===== src/rtl/mnist_frame_sequencer.sv =====
// mnist_frame_sequencer: streams a ROM frame into the MNIST core, captures its result,
// then dwells until a debounced button press or the dwell timer selects the next frame.
module mnist_frame_sequencer #(
    parameter int NUM_FRAMES      = 4,
    parameter int BYTES_PER_FRAME = 32,
    parameter int RESULT_LATENCY  = 16,
    parameter int DWELL_CYCLES    = 12_000_000,
    parameter int DEBOUNCE_CYCLES = 120_000
) (
    input  logic                                          clk,
    input  logic                                          rst_n,
    input  logic                                          btn_next,
    input  logic                                          auto_en,
    output logic [$clog2(NUM_FRAMES*BYTES_PER_FRAME)-1:0] rom_addr,
    input  logic [7:0]                                    rom_data,
    output logic [7:0]                                    core_ui_in,
    input  logic [3:0]                                    core_index,
    input  logic [7:0]                                    core_value,
    output logic [3:0]                                    result_index,
    output logic [7:0]                                    result_value,
    output logic                                          result_valid,
    output logic [$clog2(NUM_FRAMES)-1:0]                 frame_sel,
    output logic                                          busy
);
    localparam int FW  = $clog2(NUM_FRAMES);
    localparam int BW  = $clog2(BYTES_PER_FRAME);
    localparam int CW  = $clog2((BYTES_PER_FRAME > RESULT_LATENCY ? BYTES_PER_FRAME : RESULT_LATENCY) + 1);
    localparam int DW  = $clog2(DWELL_CYCLES + 1);
    localparam int DBW = $clog2(DEBOUNCE_CYCLES + 1);

    typedef enum logic [2:0] {S_FETCH, S_STREAM, S_WAIT, S_CAPTURE, S_DWELL} state_t;

    state_t         state, state_nx;
    logic [CW-1:0]  cnt;
    logic [DW-1:0]  dwell_cnt;
    logic [DBW-1:0] db_cnt;
    logic [1:0]     sync;
    logic           db_level, db_event, pending, timer_hit, advance;
    logic [BW-1:0]  next_off;
    logic [FW-1:0]  frame_nx;

    always_ff @(posedge clk)
        state <= !rst_n ? S_FETCH : state_nx;

    always_comb begin
        timer_hit = auto_en && dwell_cnt == DW'(DWELL_CYCLES - 1);
        advance   = state == S_DWELL && (pending || db_event || timer_hit);
        busy      = state != S_DWELL;
        frame_nx  = frame_sel + 1'b1;
        // address runs one byte ahead of the ROM output and parks on the last byte
        next_off  = (state == S_FETCH) ? BW'(1) :
                    (cnt >= CW'(BYTES_PER_FRAME - 2)) ? BW'(BYTES_PER_FRAME - 1) : BW'(cnt + CW'(2));
        state_nx  = state;
        case (state)
            S_FETCH:   state_nx = S_STREAM;
            S_STREAM:  if (cnt == CW'(BYTES_PER_FRAME - 1)) state_nx = S_WAIT;
            S_WAIT:    if (cnt == CW'(RESULT_LATENCY - 1)) state_nx = S_CAPTURE;
            S_CAPTURE: state_nx = S_DWELL;
            default:   if (advance) state_nx = S_FETCH;
        endcase
    end

    always_ff @(posedge clk) begin
        if (!rst_n) begin
            sync         <= '0;
            db_level     <= 1'b0;
            db_cnt       <= '0;
            db_event     <= 1'b0;
            pending      <= 1'b0;
            cnt          <= '0;
            dwell_cnt    <= '0;
            rom_addr     <= '0;
            core_ui_in   <= '0;
            result_index <= '0;
            result_value <= '0;
            result_valid <= 1'b0;
            frame_sel    <= '0;
        end else begin
            sync     <= {sync[0], btn_next};
            db_event <= 1'b0;
            if (sync[1] == db_level)
                db_cnt <= '0;
            else if (db_cnt == DBW'(DEBOUNCE_CYCLES - 1)) begin
                db_level <= sync[1];
                db_cnt   <= '0;
                db_event <= sync[1];
            end else
                db_cnt <= db_cnt + 1'b1;
            cnt        <= (state_nx != state || state == S_DWELL) ? '0 : cnt + 1'b1;
            dwell_cnt  <= (state == S_DWELL && auto_en) ? dwell_cnt + 1'b1 : '0;
            core_ui_in <= state == S_STREAM ? rom_data : 8'h00;
            if (state == S_FETCH || state == S_STREAM)
                rom_addr <= {frame_sel, next_off};
            if (state == S_CAPTURE) begin
                result_index <= core_index;
                result_value <= core_value;
                result_valid <= 1'b1;
            end
            if (busy && db_event)
                pending <= 1'b1;
            if (advance) begin
                frame_sel    <= frame_nx;
                rom_addr     <= {frame_nx, BW'(0)};
                result_valid <= 1'b0;
                pending      <= 1'b0;
            end
        end
    end
endmodule


===== config.mk =====
export PLATFORM = ihp-sg13g2
export DESIGN_NAME = mnist_frame_sequencer
export DESIGN_NICKNAME = d
export VERILOG_FILES = /design/src/rtl/mnist_frame_sequencer.sv
export SDC_FILE = /design/constraint.sdc
export NUM_CORES = 1
export LEC_CHECK = 0
export BUFFER_PORTS_ARGS = -buffer_cell sg13g2_buf_2
export CORE_UTILIZATION = 62
export CTS_BUF_LIST = sg13g2_buf_2 sg13g2_buf_4 sg13g2_buf_8
export DETAILED_ROUTE_END_ITERATION = 10
export PLACE_DENSITY = 0.88
export SETUP_SLACK_MARGIN = 0.5
export SYNTH_ARGS = -nofsm -noshare
export SYNTH_HDL_FRONTEND = slang
export SYNTH_SLANG_ARGS = --single-unit

===== constraint.sdc =====
create_clock -name clk -period 3.65 [get_ports clk]
set_clock_uncertainty 0.05 [all_clocks]
set_input_delay 0.365 -clock clk [delete_from_list [all_inputs] [get_ports clk]]
set_output_delay 0.365 -clock clk [all_outputs]
set_load 0.01 [all_outputs]

==> metrics.cfg, run 1 <==
[clocking]
clkSinkCount = 85
h-tree-depth = 4
clk_latency_ns = 0.33
numCtsBuffers = 17
postCtsResizedCells = 0
path_clk_slew_ns = 0.03
clockBufferDepth = 2
cts_tree = done
ctsRootBufferMaster = buf_4
cts_setup_buffers = 0
hold_buffers = 0

[global_route]
busiest_layer = Metal2
grt_use_metal2_pct = 23.93
use_metal4_pct = 0
grt_max_degree = 17
use_metal3_pct = 10.63
grt_pass1_wl_um = 18730
grt_use_total_pct = 8.244
grt_pass1_vias = 3004
grt_overflow = 0
antenna_found_initial = 0

[hold_path]
hp-start = rom_data[4]
min_to = core_ui_in[4]
min_path_type = input port to register
holdPathStages = 2

[placed_design]
place_congestion = 0.4836
post-dp-hpwl_um = 8923
io_buffers = 54

[routing]
first_iter_violations = 202
ant_nets = 0
vias = 3055
wl_per_cell_um = 20.33
remaining_drc_errors = 0
drt_wl_total_um = 11550
first_pass_iters = 4
vias_per_cell = 5.379

[pwr]
p_leak_uw = 0.2105
total_power_uw = 1883
powerDensity_mw_per_mm2 = 216.5
irDropWorstVdd_uv = 2211

[finish]
diodes = 0
syn2layout_area_growth_pct = 21.58
drive_above_1_share_pct = 12.68
num-nets-final = 583

[worst_setup_path]
arrival_ns = 2.06
reg2reg_from = dwell_cnt[0]
start_kind = register
end_kind = register
startpoint = dwell_cnt[0]
cp_data_required_time_ns = 3.79
r2r_slack_ns = 1.73
reg2regPathDepth = 6
reg2reg_to = dwell_cnt[21]
worstSetupPathType = register to register
crit_path_max_fanout = 7

[yosys]
syn_area_per_cell_um2 = 17.80
yosysSeqAreaShare_pct = 58.20
synth_comb_area_leader = simple AND/OR/NAND/NOR gates
syn_area_mm2 = 0.007154
synth-seq-cells = 85
synth_cell_types = 27
yosys_most_used_dff = dfrbpq_1
yosys_warnings = 1
synth_xor_xnor_area_share_pct = 8.521
synthSimpleGateAreaFrac_pct = 24.47
synth.area.mux_share_pct = 0.5072
synth_compound_area_share_pct = 5.706
synthCells = 402

[timing]
tightest_slew_ns = 0.4615
report.final.slew_viol_count = 0
rsz0062_at_grt = false
layout_worst_path_cycle_share_pct = 52.59
hold_viol = 0
layout_min_cycle_time_ns = 1.920
slew_headroom_pct = 81.59
setup_viol = 0
fmaxAchievable_mhz = 521.0
fin_tns_setup_ns = 0
drv_fanout = 1

[floorplan]
num_tap_cells = 0
die_h_um = 142.4
core-area_mm2 = 0.01133
chipWidth_um = 142.4
dieArea_mm2 = 0.02028
rows = 28
num_io_pins = 55
initial_core_util_pct = 63.15

[status]
violations = fanout limit
status = complete, but fails checks

[job]
max_cap_viol_count = 0

-- area by class of cell --
| type | count | area [um^2] |
|---|---|---|
| flip-flops and latches | 85 | 4164 |
| multi-input cells | 290 | 2805 |
| clock buffers | 17 | 391.9 |
| fillers | 477 | 2631 |
| inverters | 10 | 54.43 |
| clock inverters | 11 | 59.88 |
| repair buffers | 70 | 606.0 |
| tie cells | 85 | 616.9 |
-- state kept, by name (all words and copies together), names as in the netlist --
register	cells
state	3
db_event	1
frame_sel	2
rom_addr	7
sync	2
cnt	6
result_value	8
result_valid	1
db_level	1
result_index	4
pending	1
core_ui_in	8
dwell_cnt	24
db_cnt	17
-- cell usage after synthesis, types with 5 or more instances --
library cell / count / area [um^2]
nor2b_1: 5 / 45.36
nand2b_1: 8 / 72.58
xnor2_1: 16 / 232.2
and2_1: 13 / 117.9
nand4_1: 17 / 185.1
nor4_1: 5 / 54.43
nand2_1: 43 / 312.1
buf_1: 15 / 108.9
nand3_1: 30 / 272.2
inv_1: 10 / 54.43
and3_1: 5 / 63.50
xor2_1: 26 / 377.4
nor3_1: 7 / 63.50
o21ai_1: 13 / 117.9
dfrbpq_1: 85 / 4164
nor2_1: 57 / 413.7
a21oi_1: 29 / 263.1
-- metrics by stage --
step,area (um^2),util [%],setup slack (ns),hold WS [ns],cells
after floorplan,7764,-,2.226,0.1990,486
after global placement,8246,72.79,1.948,0.2008,540
after detailed placement,8246,72.79,1.800,0.2100,540
after CTS,8698,76.78,1.751,0.1136,568
after global routing,8698,76.78,1.564,0.09413,568
final,8698,76.78,1.730,0.1275,568
-- power by group --
| part | internal, uW | switching [uW] | total (uW) |
|---|---|---|---|
| Clock | 339 | 235 | 575 |
| Combinational | 13.8 | 24.9 | 38.7 |
| Sequential | 1270 | 2.93 | 1270 |
-- kinds of logic (layout without fill, tap and decap cells) --
| logic type | Yosys count | count (layout) |
|---|---|---|
| other | 1 | 85 |
| buffers and inverters | 26 | 108 |
| and+or+nand+nor | 202 | 202 |
| AOI/OAI and AO/OA | 44 | 44 |
| muxes | 2 | 2 |
| DFF | 85 | 85 |
| xor gates and xnor gates | 42 | 42 |
-- layout by cell type (no fill, tap or decap), types with 8 or more instances in the layout --
cell | Yosys | final
inv_1 | 10 | 21
xor2_1 | 26 | 26
buf_1 | 15 | 16
xnor2_1 | 16 | 16
o21ai_1 | 13 | 13
dfrbpq_1 | 85 | 85
nor2_1 | 57 | 57
nand2b_1 | 8 | 8
nand4_1 | 17 | 17
nand3_1 | 30 | 30
and2_1 | 13 | 13
a21oi_1 | 29 | 29
buf_2 | 0 | 54
nand2_1 | 43 | 43
buf_8 | 0 | 16
tiehi | 1 | 85
-- worst max-delay path: stages, from the launching register on --
cell and delay, ns:
dfrbpq_1 0.23, nand4_1 0.41, nor4_2 0.32, buf_1 0.19, nand4_1 0.28, or3_1 0.21
a21oi_1 0.09
-- worst max path at each step --
stage                     to  cells past startpoint
2_1_floorplan  dwell_cnt[21]                      6
3_3_place_gp   dwell_cnt[22]                      6
3_5_place_dp   dwell_cnt[22]                      6
4_1_cts        dwell_cnt[21]                      6
5_1_grt        dwell_cnt[21]                      6
6_report       dwell_cnt[21]                      6
-- per-layer routing --
metal | vias up | share of wire [%] | wire length [um]
Metal1 | 1658 | - | -
Metal2 | 1321 | 60 | 6930
Metal4 | 0 | 3.5 | 401
Metal3 | 76 | 36 | 4214
Metal5 | - | 0 | 0
Power figures use the tool's default switching activity.
==> run 2: changes to the inputs <==
Settings changed: ABC_AREA set to 1, CORE_UTILIZATION 62 to 52, PLACE_DENSITY 0.88 to 0.79.
Clock period 3.65 ns to 1.6 ns, I/O delays scaled along.
==> run 2 against run 1 <==
Net effect: via count grew 44%; count of clock-buffer cells in the layout grew 4; the flow finishes with violations (fanout limit, setup timing); synthesized area shrank 4.6%; largest power group unchanged.
==> metrics.cfg, run 2 <==
[yosys]
yosys_warnings = 1  ; unchanged
syn_area_mm2 = 0.006826  ; was 0.007154 mm^2
synth_cell_types = 26  ; was 27
synth_common_cells = dfrbpq_1, inv_1, nor2_1  ; was dfrbpq_1, nor2_1, nand2_1
yosysSeqAreaShare_pct = 61.01  ; was 58.20%
syn_area_per_cell_um2 = 16.33  ; was 17.80 um^2
synthCells = 418  ; was 402
yosysMostFrequentCell = dfrbpq_1  ; unchanged
synth-seq-cells = 85  ; unchanged
synth_area_leaders = dfrbpq_1, nor2_1, inv_1, nand2_1, nor3_1  ; was dfrbpq_1, nor2_1, xor2_1, nand2_1, nand3_1
yosys.area.top_type = dfrbpq_1  ; unchanged
synth_top_area_share_pct = 61.01  ; was 58.20%
yosys_most_used_dff = dfrbpq_1  ; unchanged

[routing]
drt_wl_total_um = 19450  ; was 11550 um
remaining_drc_errors = 0  ; unchanged
routed-wl-metal3_um = 6100  ; was 4214 um
vias = 4407  ; was 3055
first_pass_iters = 4  ; unchanged
metal2_length_um = 10810  ; was 6930 um
wl_metal4_um = 2500  ; was 401 um
vias_per_cell = 5.586  ; was 5.379
first_iter_violations = 499  ; was 202
wl_per_cell_um = 24.65  ; was 20.33 um
ant_nets = 0  ; unchanged

[timing]
setup_viol = 27  ; was 0
layout_min_cycle_time_ns = 1.855  ; was 1.920 ns
hold_viol = 0  ; unchanged
rsz0062_at_grt = true  ; was false
tightest_slew_ns = 0.2911  ; was 0.4615 ns
layout_worst_path_cycle_share_pct = 116.0  ; was 52.59%
fmaxAchievable_mhz = 539.0  ; was 521.0 MHz
worst_slack_ns = -0.2554  ; was 1.730 ns
report.final.slew_viol_count = 0  ; unchanged
hold_slack_ns = 0.1304  ; was 0.1275 ns
slew_headroom_pct = 88.39  ; was 81.59%
drv_fanout = 1  ; unchanged
fin_tns_setup_ns = -2.950  ; was 0 ns

[finish]
largest_reg_flops = 24  ; unchanged
final_cell_mix = buf_1, buf_2, tiehi  ; was dfrbpq_1, tiehi, nor2_1
mostFrequentLayoutCell = buf_1
drive_above_1_share_pct = 33.84  ; was 12.68%
diodes = 0  ; unchanged
syn2layout_area_growth_pct = 60.53  ; was 21.58%
regMostFlops = dwell_cnt  ; unchanged
filler_cell_count = 348  ; was 477
top_regs = dwell_cnt (24), db_cnt (17)  ; unchanged
num-nets-final = 800  ; was 583

[floorplan]
core-area_mm2 = 0.01252  ; was 0.01133 mm^2
dieArea_mm2 = 0.02237  ; was 0.02028 mm^2
num_tap_cells = 0  ; unchanged
initial_core_util_pct = 54.51  ; was 63.15%
num_io_pins = 55  ; unchanged
die_h_um = 149.6  ; was 142.4 um
chipWidth_um = 149.6  ; was 142.4 um
rows = 29  ; was 28

[clocking]
ctsRootBufferMaster = buf_4  ; unchanged
clk_latency_ns = 0.34  ; was 0.33 ns
clockBufferDepth = 2  ; unchanged
h-tree-depth = 4  ; unchanged
cts_tree = done  ; unchanged
numCtsBuffers = 17  ; unchanged
clkSinkCount = 85  ; unchanged
path_clk_slew_ns = 0.03  ; about the same

[placed_design]
post-dp-hpwl_um = 8162  ; was 8923 um
io_buffers = 54  ; unchanged
place_congestion = 0.4944  ; was 0.4836

[hold_path]
min_to = rom_addr[5]  ; was core_ui_in[4]
min_path_type = input port to register  ; unchanged
hp-start = rst_n  ; was rom_data[4]
holdPathStages = 3  ; was 2

[worst_setup_path]
start_kind = register  ; unchanged
reg2regPathDepth = 21  ; was 6
worstSetupPathType = register to register  ; unchanged
crit_path_max_fanout = 2  ; was 7
r2r_slack_ns = -0.26  ; was 1.73 ns
reg2reg_to = dwell_cnt[1]  ; was dwell_cnt[21]
cp_data_required_time_ns = 1.75  ; was 3.79 ns
reg2reg_from = dwell_cnt[1]  ; was dwell_cnt[0]
arrival_ns = 2.00  ; was 2.06 ns
end_kind = register  ; unchanged

[pwr]
irDropWorstVdd_uv = 14910  ; was 2211 uV
total_power_uw = 4561  ; was 1883 uW
p_leak_uw = 0.1992  ; was 0.2105 uW
powerDensity_mw_per_mm2 = 416.3  ; was 216.5 mW/mm^2

[global_route]
grt_use_total_pct = 9.698  ; was 8.244%
antenna_found_initial = 0  ; unchanged
grt_max_degree = 17  ; unchanged
grt_pass1_wl_um = 24370  ; was 18730 um
grt_pass1_vias = 3769  ; was 3004
grt_overflow = 0  ; unchanged

[status]
status = complete, but fails checks  ; unchanged
violations = fanout limit, setup timing  ; was fanout limit

[job]
max_cap_viol_count = 0  ; unchanged

-- run 2: cell count changes after synthesis, moves of 7 or more --
cell,delta
nand3_1,-22
o21ai_1,+11
xnor2_1,-15
buf_1,-7
nand2b_1,-7
nand4_1,-10
nor3_1,+34
nand2_1,+9
xor2_1,-25
a21oi_1,-14
and2_1,-10
inv_1,+62
-- run 2: logic make-up after synthesis --
kind of cell	share of synthesized area [%]
xor gates and xnor gates	0.4253
DFF	61.01
other	0.1063
and+or+nand+nor	25.73
buffers and inverters	6.592
AOI/OAI and AO/OA	6.140
-- run 2: worst max-delay path by stage --
stage / start / end / cells after the start
final: dwell_cnt[1] / dwell_cnt[1] / 21
after global routing: dwell_cnt[1] / dwell_cnt[1] / 21
after CTS: dwell_cnt[2] / dwell_cnt[23] / 11
after detailed placement: db_cnt[1] / db_cnt[16] / 18
after global placement: dwell_cnt[1] / dwell_cnt[23] / 11
after floorplan: dwell_cnt[1] / dwell_cnt[23] / 11
-- run 2: per-layer routing --
layer	GRT usage [%]	part of all wire [%]	up-vias
Metal5	0	0.21	-
Metal2	29.13	56	2035
Metal3	11.13	31	326
Metal4	0.7194	13	4
Metal1	-	-	2042
-- run 2: timing repair --
action	CTS	global route
setup endpoints to repair	79	76
setup buffers	109	55
pin swaps	37	24
resized for setup	108	68
hold buffers	23	0
hold endpoints to repair	22	0
-- run 2: worst max-delay path: stages, from the launching register on --
cell and delay (ns):
dfrbpq_2 0.19, buf_1 0.07, buf_1 0.07, buf_1 0.06, buf_1 0.06, buf_1 0.07
buf_1 0.06, buf_1 0.06, buf_1 0.06, buf_1 0.07, buf_1 0.07, buf_1 0.06
buf_1 0.06, buf_1 0.06, buf_1 0.06, buf_1 0.07, buf_1 0.08, buf_1 0.08
buf_1 0.09, buf_1 0.09, nor2_1 0.06, nor3_2 0.10
-- run 2: where the power goes --
part	switching, uW	internal (uW)
logic	124	92.0
registers	16.0	2920
clock network	587	822
-- run 2: final cells by class --
type	instances	area [um^2]	area share [%]
flip-flops and latches	85	4184	38.19
multi-input cells	252	2705	24.69
repair buffers	263	2497	22.79
clock inverters	11	59.88	0.5464
clock buffers	21	428.2	3.908
inverters	72	466.3	4.256
tie cells	85	616.9	5.630
-- run 2: per-stage QoR --
stage	cells	cell area (um^2)	util [%]	worst slack, ns
2_1_floorplan	502	7539	-	-0.05084
3_3_place_gp	570	8096	64.65	0.04491
3_5_place_dp	570	8096	64.65	-0.04950
4_1_cts	734	10220	81.61	-0.01140
5_1_grt	789	10960	87.50	-0.3751
6_report	789	10960	87.50	-0.2554
